$ cat src/rtl/fifo_reader.sv
// fifo_reader: pulls a burst of words out of a FIFO with a 1-cycle read
// latency and streams them out over a valid/ready interface through a
// 2-entry in-order skid buffer.
// Optional feature: define FIFO_READER_CHECKSUM_EN to add a per-burst XOR
// checksum output of all words accepted downstream.
//
// state | meaning
// IDLE  | waiting for start; burst_len sampled with start
// READ  | issuing FIFO pops until remaining reaches 0
// DRAIN | all pops issued, waiting for the buffer to empty downstream
// DONE  | one-cycle done pulse, then back to IDLE
module fifo_reader #(
    parameter int DATA_WIDTH = 8,
    parameter int LEN_WIDTH  = 5
) (
    input  logic                  clk,
    input  logic                  rst,
    input  logic                  start,
    input  logic [LEN_WIDTH-1:0]  burst_len,
    input  logic                  fifo_empty,
    output logic                  fifo_rd_en,
    input  logic [DATA_WIDTH-1:0] fifo_rd_data,
    output logic                  m_valid,
    input  logic                  m_ready,
    output logic [DATA_WIDTH-1:0] m_data,
    output logic                  busy,
`ifdef FIFO_READER_CHECKSUM_EN
    output logic [DATA_WIDTH-1:0] checksum,
`endif
    output logic                  done
);

    typedef enum logic [1:0] {
        S_IDLE  = 2'd0,
        S_READ  = 2'd1,
        S_DRAIN = 2'd2,
        S_DONE  = 2'd3
    } state_t;

    state_t                state_q, state_d;
    logic [LEN_WIDTH-1:0]  remaining_q, remaining_d;
    logic                  busy_q;
    logic                  done_q;

    logic                  inflight_q;
    logic [DATA_WIDTH-1:0] buf_q [2];
    logic                  rd_ptr_q;
    logic                  wr_ptr_q;
    logic [1:0]            count_q;

    logic                  accept;
    logic [2:0]            occ_after;

    assign m_valid = (count_q != 2'd0);
    assign m_data  = buf_q[rd_ptr_q];
    assign accept  = m_valid & m_ready;
    assign busy    = busy_q;
    assign done    = done_q;

    // Occupancy the buffer will have after this edge, before any new pop
    // lands. A slot freed by this cycle's accept counts as free, which is
    // what lets the reader sustain one word per cycle with a 2-entry buffer
    // while still guaranteeing returned data always has a slot.
    assign occ_after = {1'b0, count_q} + {2'b00, inflight_q} - {2'b00, accept};

    assign fifo_rd_en = (state_q == S_READ) && !fifo_empty &&
                        (remaining_q != '0) && (occ_after < 3'd2);

    // Next-state and remaining-count decode.
    always_comb begin
        state_d     = state_q;
        remaining_d = remaining_q;
        unique case (state_q)
            S_IDLE: begin
                if (start) begin
                    if (burst_len != '0) begin
                        state_d     = S_READ;
                        remaining_d = burst_len;
                    end else begin
                        state_d = S_DONE;
                    end
                end
            end
            S_READ: begin
                if (fifo_rd_en) begin
                    remaining_d = remaining_q - 1'b1;
                    if (remaining_q == LEN_WIDTH'(1)) begin
                        state_d = S_DRAIN;
                    end
                end
            end
            S_DRAIN: begin
                if (accept && (count_q == 2'd1) && !inflight_q) begin
                    state_d = S_DONE;
                end
            end
            S_DONE: begin
                state_d = S_IDLE;
            end
            default: begin
                state_d = S_IDLE;
            end
        endcase
    end

    // FSM state, remaining count and registered busy/done outputs.
    always_ff @(posedge clk or posedge rst) begin
        if (rst) begin
            state_q     <= S_IDLE;
            remaining_q <= '0;
            busy_q      <= 1'b0;
            done_q      <= 1'b0;
        end else begin
            state_q     <= state_d;
            remaining_q <= remaining_d;
            busy_q      <= (state_d == S_READ) || (state_d == S_DRAIN);
            done_q      <= (state_d == S_DONE);
        end
    end

    // Read-return capture into the 2-entry ring; in-flight flag is cleared
    // by reset so data returning from an aborted pop is dropped.
    always_ff @(posedge clk or posedge rst) begin
        if (rst) begin
            inflight_q <= 1'b0;
            buf_q[0]   <= '0;
            buf_q[1]   <= '0;
            rd_ptr_q   <= 1'b0;
            wr_ptr_q   <= 1'b0;
            count_q    <= 2'd0;
        end else begin
            inflight_q <= fifo_rd_en;
            if (inflight_q) begin
                buf_q[wr_ptr_q] <= fifo_rd_data;
                wr_ptr_q        <= ~wr_ptr_q;
            end
            if (accept) begin
                rd_ptr_q <= ~rd_ptr_q;
            end
            count_q <= occ_after[1:0];
        end
    end

`ifdef FIFO_READER_CHECKSUM_EN
    logic [DATA_WIDTH-1:0] checksum_q;

    // XOR of accepted words, restarted whenever a new burst is accepted.
    always_ff @(posedge clk or posedge rst) begin
        if (rst) begin
            checksum_q <= '0;
        end else if ((state_q == S_IDLE) && start) begin
            checksum_q <= '0;
        end else if (accept) begin
            checksum_q <= checksum_q ^ m_data;
        end
    end

    assign checksum = checksum_q;
`endif

endmodule

$ cat config.mk
export PLATFORM = asap7
export DESIGN_NAME = fifo_reader
export DESIGN_NICKNAME = d
export VERILOG_FILES = /design/src/rtl/fifo_reader.sv
export SDC_FILE = /design/constraint.sdc
export NUM_CORES = 1
export LEC_CHECK = 0
export ABC_AREA = 1
export BUFFER_PORTS_ARGS = -buffer_cell BUFx2_ASAP7_75t_R
export CAP_MARGIN = 20
export CELL_PAD_IN_SITES_DETAIL_PLACEMENT = 0
export CELL_PAD_IN_SITES_GLOBAL_PLACEMENT = 1
export CORE_MARGIN = 2
export CORE_UTILIZATION = 45
export CORNER = TC
export CTS_CLUSTER_SIZE = 30
export DETAILED_ROUTE_END_ITERATION = 6
export PLACE_DENSITY_LB_ADDON = 0.1
export SLEW_MARGIN = 15
export SYNTH_ARGS = -nofsm -noshare
export SYNTH_HDL_FRONTEND = slang
export SYNTH_SLANG_ARGS = --single-unit
$ cat constraint.sdc
# times in ps, capacitances in fF
create_clock -name clk -period 420 [get_ports clk]
set_input_delay 21 -clock clk [delete_from_list [all_inputs] [get_ports clk]]
set_output_delay 21 -clock clk [all_outputs]
set_load 2 [all_outputs]
* Word-level counts from Yosys, hierarchy flattened
Index checks and enable logic that the tools add are counted.
W data, S select, Z words.
** Word-level totals
- Flip-flop bits (word level) :: 30
- Output and inout port bits :: 12
- Word-level logic and storage cells :: 64
** Operators by class
- Add/sub/neg operators :: 3
- Order comparisons :: 4
- Equal/unequal tests :: 11
- Multiplexer cells :: 16
- Bitwise operators :: 5
- Reduce and logical (&&, ||, !) cells :: 15
** Operators with widths (count)
- $mux W8 :: 4
- $bwmux W16 :: 1
- $mux W5 :: 3
- $mux W2 :: 5
- $pmux W5 S2 :: 1
- $reduce_bool A5 Y1 :: 2
- $demux W8 S1 :: 1
- $eq A2 B2 Y1 const B :: 4
- $pmux W2 S4 :: 1
- $eq A2 B1 Y1 const B :: 3
- $logic_and A1 B1 Y1 :: 6
- $ne A2 B2 Y1 const B :: 3
- $eq A5 B1 Y1 const B :: 1
- $sub A5 B1 Y5 const B :: 1
- $ge A2 B2 Y1 const B :: 2
- $not A1 Y2 :: 2
- $reduce_and A4 Y1 :: 1
- $reduce_bool A2 Y1 :: 2
- $add A2 B1 Y3 :: 1
- $lt A3 B2 Y1 const B :: 1
- $sub A3 B1 Y3 :: 1
- $logic_not A1 Y1 :: 2
- $logic_not A2 Y1 :: 1
- $lt A2 B1 Y1 const B :: 1
- other kinds (3) :: 4

* Longest topological paths before layout
Gate-level depths: netlist of the first run.
- Depth in word-level cells :: 9
- Mapped depth :: 9
- Gate-level depth less buffers :: 9

* Worst setup path before layout of the first run
OpenSTA, ideal clock, no wires.
- Path kind :: flip-flop to flip-flop
- Start :: register remaining_q[1]
- End :: register remaining_q[2]
- Setup time :: 28.0 ps
- Arrival :: 229.6 ps
- Required time :: 392.0 ps
- Slack :: 162.4 ps
- Stages on the path, launching flop included :: 10
- Cells stage by stage :: DFFASRHQNx1 > NAND2x2 > NOR2x2 > INVx2 > OAI21x1 > INVx2 > NAND2x2 > OAI21x1 > NAND2x1 > OAI21x1
** Between the ends
- Longest elaborated chain between the ends :: 5
- Elaborated cells on any way between the ends :: 8
- Those cells by class :: add/sub (1); eq/ne (1); mux (2); reduce/logical (4)
** RTL lines
- start: declaration :: RTL line 41 : logic [LEN_WIDTH-1:0] remaining_q, remaining_d;
- start signal: assignment :: RTL line 115 : remaining_q <= remaining_d;
- parallel branches: the longest is 5 deep, another holds $sub A5 B1 Y5
Several ways; the timed one is not identified. The select of a mux whose other input is x is not followed.
A chain may end at the register's enable or synchronous reset.

* Final worst setup path of the first run
- Start :: register remaining_q[1]
- End :: output fifo_rd_en
** Between the ends
- Longest elaborated chain between the ends :: 3
** RTL lines
- $reduce_bool A5 Y1 :: RTL line 67 : (remaining_q != '0) && (occ_after < 3'd2);
- $logic_and A1 B1 Y1 :: RTL line 66 : assign fifo_rd_en = (state_q == S_READ) && !fifo_empty &&
- $logic_and A1 B1 Y1 :: RTL line 67
- end: declaration :: RTL line 21 : output logic fifo_rd_en,
Every way passes these cells.

==> results.sh, run 1 <==
export IMPL_ys_seq_area_share_pct=47.22
export IMPL_final_common_cell="BUFx2"
export IMPL_fillers=290
export IMPL_diodes=0
export IMPL_ys_ff_latch=30
export IMPL_grt_max_degree=31
export IMPL_pre_cts_ws_ps=147.4
export IMPL_globalRouteTotalUtil_pct=4.506
export IMPL_holdWs_ps=5.560
export IMPL_hp_class="primary input to async pin"
export IMPL_synth_xor_area_share_pct=4.661
export IMPL_ys_top_cells_by_area="DFFASRHQNx1 (47%), NAND2x1 (9.4%), OA21x2 (6.8%), AO21x1 (5.8%), OAI21x1 (5.3%)"
export IMPL_powerDensity_nw_per_um2=17390
export IMPL_maxSlewViolCount=0
export IMPL_clk_pin_slew_ps=31
export IMPL_worst_slack_ps=123.0
export IMPL_core_area_um2=50.80
export IMPL_clockPowerShare_pct=11.6
export IMPL_cp_start_kind="flip-flop"
export IMPL_synth_compound_area_share_pct=19.37
export IMPL_netSwitchingPower_w=0.0002156
export IMPL_syn_instance_count=171
export IMPL_netlist_area_um2=24.09
export IMPL_max_cap_violations=0
export IMPL_intPower_w=0.0003117
export IMPL_synth_comb_area_leader="simple AND/OR/NAND/NOR gates"
export IMPL_die_area_um2=128.1
export IMPL_fp_dieW_um=11.32
export IMPL_yosysTopAreaCellShare_pct=47.22
export IMPL_ctsHoldBuffers=8
export IMPL_final_cell_mix="BUFx2 (43), DFFASRHQNx1 (30), TIEHIx1 (30)"
export IMPL_root_buffer="BUFx2"
export IMPL_slew_headroom_pct=49.84
export IMPL_drtAntennaViolNets=0
export IMPL_place_congestion=0.5830
export IMPL_period_share_pct=70.72
export IMPL_die_height_um=11.32
export IMPL_rows=26
export IMPL_clk_latency_ps=51
export IMPL_wirelength_um=431
export IMPL_multi_input_area_um2=10.99
export IMPL_grt_overflow=0
export IMPL_finalHoldViolations=0
export IMPL_grt_busiest_layer="M2"
export IMPL_drt_iter0_markers=34
export IMPL_synthAdderAreaFrac_pct=0
export IMPL_async_flop_share_pct=100.0
export IMPL_gr_usage_m4_pct=2.264
export IMPL_required_ps=399
export IMPL_r2r_start="remaining_q[1]$_DFFE_PP0P_"
export IMPL_use_m3_pct=8.867
export IMPL_initial_core_util_pct=47.42
export IMPL_seqPwrFrac_pct=36.4
export IMPL_cp_arrival_ps=276
export IMPL_grt_pass1_wl_um=736
export IMPL_register_area_um2=11.37
export IMPL_io_buffers=29
export IMPL_fin_skew_ps=4.614
export IMPL_status="complete, no violations"
export IMPL_drive_gt1_share_pct=35.54
export IMPL_swShare_pct=40.88
export IMPL_gr_usage_m2_pct=9.294
export IMPL_rsz0062_at_grt="no"
export IMPL_crit_path_start="remaining_q[1]$_DFFE_PP0P_"
export IMPL_worst_pin_slew_ps=160.5
export IMPL_combPwrFrac_pct=52.0
export IMPL_detail_route_wl_per_cell_um=1.466
export IMPL_synth_main_ff_cell="DFFASRHQNx1"
export IMPL_ys_warn_count=1
export IMPL_vias_per_cell=5.527
export IMPL_ios=30
export IMPL_critPathCaptureType="output port"
export IMPL_cts_made_buffers=5
export IMPL_cts_setup_buffers=0
export IMPL_cts_tree="built"
export IMPL_tns_ps=0
export IMPL_setup_viol_count_final=0
export IMPL_ctsResizeCount=0
export IMPL_cts_buffer_depth=2
export IMPL_synthToLayoutAreaGrowth_pct=25.91
export IMPL_drc_errors=0
export IMPL_vdd_drop_max_uv=3027
export IMPL_yosys_area_share_simple_pct=21.61
export IMPL_dp_hpwl_um=338.1
export IMPL_fmax_mhz=3367
export IMPL_vias=1625
export IMPL_crit_fanout=4
export IMPL_leakagePower_nw=19.06
export IMPL_synth_top_area_cell="DFFASRHQNx1"
export IMPL_synthDistinctLibCells=22
export IMPL_numClockSinks=30
export IMPL_avgSynthCellArea_um2=0.1409
export IMPL_grt_pass1_vias=1638
export IMPL_final_nets=259
export IMPL_crit_type="flip-flop to output port"
export IMPL_fin_crit_ps=297.0
export IMPL_drt_pass1_iterations=3
export IMPL_htreeDepth=2
==> state kept, by name, indices dropped and copies added, names as in the netlist <==
signal       flops
buf_q           16
remaining_q      5
count_q          2
state_q          2
busy             1
done             1
inflight_q       1
rd_ptr_q         1
wr_ptr_q         1
==> routing by layer <==
layer	vias to the layer above	wire length, um
M1	644	-
M2	884	157
M3	71	217
M4	26	36
M5	0	20
M6	0	0
M7	-	0
==> power by group through the flow <==
stage | logic (W) | clock network [W] | registers (W)
CTS | 0.000277 | 0.0000621 | 0.000192
global route | 0.000290 | 0.0000655 | 0.000195
detailed placement | 0.000274 | 0 | 0.000195
finish | 0.000274 | 0.0000610 | 0.000192
global placement | 0.000271 | 0 | 0.000193
floorplan | 0.000245 | 0 | 0.000178
==> worst max-delay path, cell delays in order (launching register included) <==
cell,delay [ps]
DFFASRHQNx1,87
NAND2x2,28
NOR2x2,18
INVx2,13
OAI21x1,16
INVx2,13
NAND2x2,12
INVx1,13
BUFx2,23
==> area by class of cell <==
type                    instances  share of cell area, %
repair buffers                 40                  10.10
multi-input cells             108                  36.25
well taps                      52                  5.000
clock inverters                 1                 0.2885
tie cells                      30                  4.327
flip-flops and latches         30                  37.50
inverters                      26                  4.087
clock buffers                   7                  2.452
==> synthesized netlist by cell type, drive strengths merged, types with 3 or more instances <==
library cell and number:
AND3 3, OA21 16, OAI21 11, XOR2 7, NOR2 15, AO21 16
INV 26, AND2 3, NAND2 29, DFFASRHQN 30, AOI21 3, BUF 6
==> per-stage QoR <==
step	instances	area (um2)	power, W	util [%]
2_1_floorplan	200	25.35	0.0004229	-
3_3_place_gp	275	28.55	0.0004635	56.20
3_5_place_dp	275	28.55	0.0004687	56.20
4_1_cts	291	29.96	0.0005305	58.98
5_1_grt	294	30.33	0.0005500	59.70
6_report	294	30.33	0.0005273	59.70
==> kinds of logic after synthesis <==
logic type      Yosys count
simple gates             55
buf+inv                  32
xor+xnor                  7
other cells               1
compound gates           46
flops                    30
==> final timing paths <==
kind,cells after the start,slack [ps],to
worst max-delay path,8,123,fifo_rd_en
worst min-delay path,3,6,count_q[1]$_DFF_PP0_
worst max register to register,9,138,remaining_q[2]$_DFFE_PP0P_
worst min register to register,1,58,remaining_q[4]$_DFFE_PP0P_
max in group asynchronous,5,321,buf_q[5]$_DFFE_PP0P_
min in group clk,3,6,buf_q[4]$_DFFE_PP0P_
Power figures use the tool's default switching activity.
==> inputs of run 2 (changes only) <==
--- a/config.mk
+++ b/config.mk
@@ -5,13 +5,13 @@
 export SDC_FILE = /design/constraint.sdc
 export NUM_CORES = 1
 export LEC_CHECK = 0
-export ABC_AREA = 1
+export ABC_AREA = 0
 export BUFFER_PORTS_ARGS = -buffer_cell BUFx2_ASAP7_75t_R
 export CAP_MARGIN = 20
 export CELL_PAD_IN_SITES_DETAIL_PLACEMENT = 0
 export CELL_PAD_IN_SITES_GLOBAL_PLACEMENT = 1
 export CORE_MARGIN = 2
-export CORE_UTILIZATION = 45
+export CORE_UTILIZATION = 41
 export CORNER = TC
 export CTS_CLUSTER_SIZE = 30
 export DETAILED_ROUTE_END_ITERATION = 6
==> constraint.sdc (replaced) <==
# times in ps, capacitances in fF
create_clock -name clk -period 249 [get_ports clk]
set_input_delay 12.45 -clock clk [delete_from_list [all_inputs] [get_ports clk]]
set_output_delay 12.45 -clock clk [all_outputs]
set_load 2 [all_outputs]
==> run 2 against run 1 <==
Compared with the run above:
- the flow now finishes with violations (setup timing)
- synthesized area fell by 2.6%
- synthesized cell count is 3.5% lower
- largest power group unchanged
- hold slack lost 1.4 ps
- clock skew decreased by 0.36 ps
- largest cell class unchanged
- clock-buffer cell count increased by 1
- critical path depth fell by 3
- clock power rose by 66%
- utilization down 1.9 points
==> results.sh, run 2 <==
export IMPL_final_common_cell="BUFx2"
export IMPL_holdPathStages=3
export IMPL_avgSynthCellArea_um2=0.1422
export IMPL_netSwitchingPower_w=0.0003045
export IMPL_seqPwrFrac_pct=35.0
export IMPL_async_flop_share_pct=100.0
export IMPL_yosysTopAreaCellShare_pct=48.48
export IMPL_numClockSinks=30
export IMPL_setup_viol_count_final=3
export IMPL_failed_checks="setup timing"
export IMPL_top_register="buf_q"
export IMPL_cp_start_kind="flip-flop"
export IMPL_grt_overflow=0
export IMPL_syn_instance_count=165
export IMPL_drt_iter0_markers=35
export IMPL_detail_route_wl_per_cell_um=1.479
export IMPL_r2r_cells=6
export IMPL_clk_latency_ps=49
export IMPL_drt_pass1_iterations=2
export IMPL_intPower_w=0.0005271
export IMPL_drive_gt1_share_pct=45.21
export IMPL_cts_buffer_depth=2
export IMPL_fmax_mhz=3898
export IMPL_drc_errors=0
export IMPL_crit_family="simple AND/OR/NAND/NOR gates"
export IMPL_wirelength_um=466
export IMPL_clockPowerShare_pct=12.2
export IMPL_netlist_area_um2=23.46
export IMPL_synthToLayoutAreaGrowth_pct=34.74
export IMPL_ys_seq_area_share_pct=48.48
export IMPL_final_area_um2=31.61
export IMPL_combPwrFrac_pct=52.8
export IMPL_crit_type="flip-flop to output port"
export IMPL_maxSlewViolCount=0
export IMPL_fin_skew_ps=4.255
export IMPL_ios=30
export IMPL_register_area_um2=11.37
export IMPL_fin_crit_ps=256.6
export IMPL_root_buffer="BUFx2"
export IMPL_globalRouteTotalUtil_pct=4.404
export IMPL_final_nets=278
export IMPL_dp_hpwl_um=352.1
export IMPL_final_cell_mix="BUFx2 (57), OA21x2 (33), DFFASRHQNx1 (30), TIEHIx1 (30), NAND2x1 (29)"
export IMPL_holdWs_ps=4.178
export IMPL_max_stage_delay_ps=67
export IMPL_largestRegisters="buf_q: 16 flops, remaining_q: 5 flops"
export IMPL_multi_input_area_um2=10.67
export IMPL_worst_slack_ps=-7.572
export IMPL_core_area_um2=54.72
export IMPL_diodes=0
export IMPL_ys_ff_latch=30
export IMPL_finalHoldViolations=0
export IMPL_vias_per_cell=5.721
export IMPL_synth_top_area_cell="DFFASRHQNx1"
export IMPL_fp_dieW_um=11.56
export IMPL_crit_fanout=2
export IMPL_htreeDepth=2
export IMPL_die_area_um2=133.7
export IMPL_cts_tree="built"
export IMPL_critical_path_slowest_cell="DFFASRHQNx1"
export IMPL_io_buffers=29
export IMPL_leakagePower_nw=22.04
export IMPL_period_share_pct=103.0
export IMPL_die_height_um=11.56
export IMPL_max_cap_violations=0
export IMPL_fillers=317
export IMPL_grt_pass1_wl_um=781
export IMPL_clk_pin_slew_ps=28
export IMPL_cp_cell_sequence="AND5x1, OR4x1, BUFx3, NOR2x1, BUFx3"
export IMPL_utilization_pct=57.77
export IMPL_synth_main_ff_cell="DFFASRHQNx1"
export IMPL_critPathBufInv=2
export IMPL_required_ps=237
export IMPL_vdd_drop_max_uv=4421
export IMPL_worst_pin_slew_ps=92.01
export IMPL_rows=27
export IMPL_ys_warn_count=1
export IMPL_ys_top_cells_by_area="DFFASRHQNx1 (48%), OA21x2 (14%), NAND2x1 (11%), INVx1 (3.9%), OAI21x1 (2.5%)"
export IMPL_grt_max_degree=31
export IMPL_rsz0062_at_grt="yes"
export IMPL_cp_arrival_ps=244
export IMPL_critPathCaptureType="output port"
export IMPL_status="complete, but fails checks"
export IMPL_vias=1802
export IMPL_path_depth=5
export IMPL_tns_ps=-10.16
export IMPL_synth_common_cells="OA21x2 (33), DFFASRHQNx1 (30), NAND2x1 (29)"
export IMPL_grt_pass1_vias=1785
export IMPL_place_congestion=0.5339
export IMPL_hp_class="primary input to flip-flop"
export IMPL_synthDistinctLibCells=26
export IMPL_yosysMostFrequentCell="OA21x2"
export IMPL_drtAntennaViolNets=0
export IMPL_powerDensity_nw_per_um2=26310
export IMPL_placed_area_um2=28.93
export IMPL_crit_top_cell="BUFx3"
export IMPL_cts_made_buffers=5
export IMPL_largest_reg_flops=16
export IMPL_swShare_pct=36.61
export IMPL_initial_core_util_pct=42.87
export IMPL_slew_headroom_pct=71.25
-- run 2: worst register-to-register path, stage by stage, from the launching register on --
cell	delay, ps
DFFASRHQNx1	66
AND5x1	30
OR4x1	41
BUFx3	22
OA21x2	32
AO21x1	27
AOI22x1	15
-- run 2: worst paths after layout --
check / slack (ps) / endpoint / from
setup / recovery: -8 / fifo_rd_en / remaining_q[3]$_DFFE_PP0P_
hold / removal: 4 / remaining_q[2]$_DFFE_PP0P_ / burst_len[2]
setup reg to reg: -2 / remaining_q[3]$_DFFE_PP0P_ / remaining_q[2]$_DFFE_PP0P_
hold reg to reg: 70 / buf_q[3]$_DFFE_PP0P_ / buf_q[3]$_DFFE_PP0P_
max in group asynchronous: 210 / remaining_q[3]$_DFFE_PP0P_ / rst
min in group asynchronous: 9 / count_q[1]$_DFF_PP0_ / rst
-- run 2: power by group through the flow --
stage                     logic, W  clock network (W)  registers, W
after floorplan           0.000330                  0      0.000300
after global placement    0.000421                  0      0.000296
after detailed placement  0.000427                  0      0.000298
after CTS                 0.000442           0.000104      0.000291
after global routing      0.000462           0.000107      0.000296
final                     0.000439           0.000101      0.000291
-- run 2: area by class of cell --
type                    instances  area share, %
repair buffers                 65          15.64
clock buffers                   8          2.583
multi-input cells             107          33.76
tie cells                      30          4.151
flip-flops and latches         30          35.98
well taps                      54          4.982
inverters                      21          2.906
-- run 2: what timing repair did --
item                                    4_1_cts  5_1_grt
endpoints found under the setup margin        2        4
setup buffers                                 2        0
hold buffers                                 22        1
pin swaps                                     2        1
endpoints found under the hold margin        49        1
resized for setup                             1        0
-- run 2: cell families after synthesis --
logic type	after synthesis	share of synthesized area [%]
compound gates	51	22.75
xor+xnor	3	2.051
buf+inv	27	5.842
flops	30	48.48
other cells	1	0.1865
simple gates	53	20.70
-- run 2: per-layer routing --
metal  wire length [um]  part of all wire (%)  GRT usage [%]  up-vias
M1                    -                     -              -      706
M2                  167                    36          8.230      998
M3                  240                    52          9.441       80
M4                   40                   8.6          2.037       18
M5                   18                   3.9          1.698        0
M6                    0                     0              0        0
M7                    0                     0              0        -
-- run 2: stage by stage --
stage               total power (W)  cells  worst slack [ps]
floorplan                 0.0006300    194            -5.238
global placement          0.0007170    282             2.786
detailed placement        0.0007250    282            -1.174
CTS                       0.0008375    314            -9.467
global route              0.0008649    315            -17.47
finish                    0.0008316    315            -7.572
==> inputs of run 3 (changes only) <==
==> constraint.sdc (replaced) <==
# times in ps, capacitances in fF
create_clock -name clk -period 220 [get_ports clk]
set_input_delay 11 -clock clk [delete_from_list [all_inputs] [get_ports clk]]
set_output_delay 11 -clock clk [all_outputs]
set_load 2 [all_outputs]
==> run 3 against run 2 <==
Compared with the run above:
- the run still ends with setup timing unresolved
- critical path depth did not move
- global-route usage rose by 0.24 points
- sequential share of layout area fell by 1.1 points
==> results.sh, run 3 (same netlist as run 2, synthesis figures left out) <==
export IMPL_diodes=0
export IMPL_utilization_pct=59.55
export IMPL_grt_max_degree=31
export IMPL_top_register="buf_q"
export IMPL_fp_dieW_um=11.56
export IMPL_required_ps=209
export IMPL_cts_tree="built"
export IMPL_cts_buffer_depth=2
export IMPL_grt_pass1_vias=1840
export IMPL_rsz0062_at_grt="yes"
export IMPL_worstReg2RegEnd="remaining_q[3]$_DFFE_PP0P_"
export IMPL_final_cell_count_no_fill=322
export IMPL_crit_path_start="remaining_q[4]$_DFFE_PP0P_"
export IMPL_drtAntennaViolNets=0
export IMPL_place_congestion=0.5193
export IMPL_worst_pin_slew_ps=89.52
export IMPL_drc_errors=0
export IMPL_drive_gt1_share_pct=47.76
export IMPL_largest_reg_flops=16
export IMPL_clk_pin_slew_ps=25
export IMPL_clk_latency_ps=49
export IMPL_wirelength_um=498
export IMPL_crit_top_cell="BUFx3"
export IMPL_cp_arrival_ps=237
export IMPL_largestRegisters="buf_q: 16 flops, remaining_q: 5 flops"
export IMPL_cts_made_buffers=5
export IMPL_clockPowerShare_pct=9.0
export IMPL_vias=1791
export IMPL_slew_headroom_pct=72.03
export IMPL_hp_class="primary input to flip-flop"
export IMPL_max_cap_violations=0
export IMPL_finalHoldViolations=0
export IMPL_grt_overflow=0
export IMPL_final_cell_mix="BUFx2 (52), OA21x2 (33), DFFASRHQNx1 (30), TIEHIx1 (30), NAND2x1 (28)"
export IMPL_status="complete, but fails checks"
export IMPL_vias_per_cell=5.562
export IMPL_final_common_cell="BUFx2"
export IMPL_grt_pass1_wl_um=822
export IMPL_r2r_start="remaining_q[4]$_DFFE_PP0P_"
export IMPL_io_buffers=29
export IMPL_worst_slack_ps=-27.96
export IMPL_core_area_um2=54.72
export IMPL_period_share_pct=112.7
export IMPL_holdWs_ps=1.263
export IMPL_globalRouteTotalUtil_pct=4.646
export IMPL_pre_cts_ws_ps=-14.29
export IMPL_max_stage_delay_ps=63
export IMPL_fin_skew_ps=4.305
export IMPL_detail_route_wl_per_cell_um=1.547
export IMPL_maxSlewViolCount=0
export IMPL_swShare_pct=36.92
export IMPL_critPathCaptureType="output port"
export IMPL_critical_path_slowest_cell="DFFASRHQNx1"
export IMPL_netSwitchingPower_w=0.0003637
export IMPL_die_height_um=11.56
export IMPL_fmax_mhz=4033
export IMPL_dp_hpwl_um=365.7
export IMPL_endpoint="fifo_rd_en"
export IMPL_seqPwrFrac_pct=33.4
export IMPL_crit_type="flip-flop to output port"
export IMPL_final_nets=287
export IMPL_rows=27
export IMPL_htreeDepth=2
export IMPL_drt_pass1_iterations=3
export IMPL_fin_crit_ps=248.0
export IMPL_synthToLayoutAreaGrowth_pct=38.91
export IMPL_crit_fanout=2
export IMPL_r2r_slack_ps=-25
export IMPL_drt_iter0_markers=20
export IMPL_ios=30
export IMPL_setup_viol_count_final=10
export IMPL_initial_core_util_pct=42.87
export IMPL_leakagePower_nw=23.78
export IMPL_vdd_drop_max_uv=5020
export IMPL_failed_checks="setup timing"
export IMPL_numClockSinks=30
export IMPL_dp_cells=289
export IMPL_cp_cell_sequence="AND5x1, OR4x1, BUFx3, NOR2x1, BUFx3"
export IMPL_tns_ps=-124.8
export IMPL_combPwrFrac_pct=57.7
export IMPL_powerDensity_nw_per_um2=30230
export IMPL_cp_start_kind="flip-flop"
export IMPL_r2r_cells=6
export IMPL_root_buffer="BUFx2"
export IMPL_intPower_w=0.0006214
export IMPL_die_area_um2=133.7
run 3: layout make-up:
class,count,area [um2]
repair buffers,73,5.934
tie cells,30,1.312
flip-flops and latches,30,11.37
multi-input cells,108,10.91
clock buffers,6,0.5395
well taps,54,1.575
fillers,314,22.13
inverters,21,0.9477
run 3: worst max-delay path: cells and delay by family, from the launching register on:
family                 cells  cell delay, ps
AND/OR/NAND/NOR            3              83
flip-flops                 1              63
buffers and inverters      2              42
run 3: worst min path at each step:
| stage | from | endpoint | slack, ps | cells after the start |
|---|---|---|---|---|
| finish | burst_len[1] | remaining_q[1]$_DFFE_PP0P_ | 1 | 4 |
| detailed placement | burst_len[3] | remaining_q[3]$_DFFE_PP0P_ | 39 | 3 |
| global route | fifo_rd_data[4] | buf_q[4]$_DFFE_PP0P_ | 0.005 | 3 |
| floorplan | burst_len[1] | remaining_q[1]$_DFFE_PP0P_ | 19 | 2 |
| global placement | burst_len[3] | remaining_q[3]$_DFFE_PP0P_ | 39 | 3 |
| CTS | fifo_rd_data[5] | buf_q[13]$_DFFE_PP0P_ | 0.1 | 3 |
run 3: routing by layer:
layer	up-vias	wire [um]	GRT usage [%]
M7	-	0	0
M6	0	0	0
M5	0	14	1.334
M4	19	39	1.948
M3	70	271	10.41
M2	979	171	8.728
M1	723	-	-
run 3: what timing repair did:
| action | 4_1_cts | 5_1_grt |
|---|---|---|
| resized for setup | 5 | 7 |
| endpoints found under the setup margin | 16 | 23 |
| hold buffers | 18 | 3 |
| pin swaps | 4 | 3 |
| gates cloned | 1 | 0 |
| hold endpoints to repair | 48 | 5 |
| setup buffers | 5 | 1 |
run 3: through the flow:
step	power (W)	cell area [um2]
4_1_cts	0.0009709	32.12
3_3_place_gp	0.0008405	29.60
6_report	0.0009852	32.59
2_1_floorplan	0.0007176	24.82
5_1_grt	0.001024	32.59
3_5_place_dp	0.0008496	29.60
run 3: power groups by stage:
stage	clock, W	sequential (W)	combinational [W]
floorplan	0	0.000341	0.000376
global placement	0	0.000333	0.000507
detailed placement	0	0.000336	0.000514
CTS	0.0000893	0.000328	0.000554
global route	0.0000951	0.000333	0.000596
finish	0.0000883	0.000329	0.000568
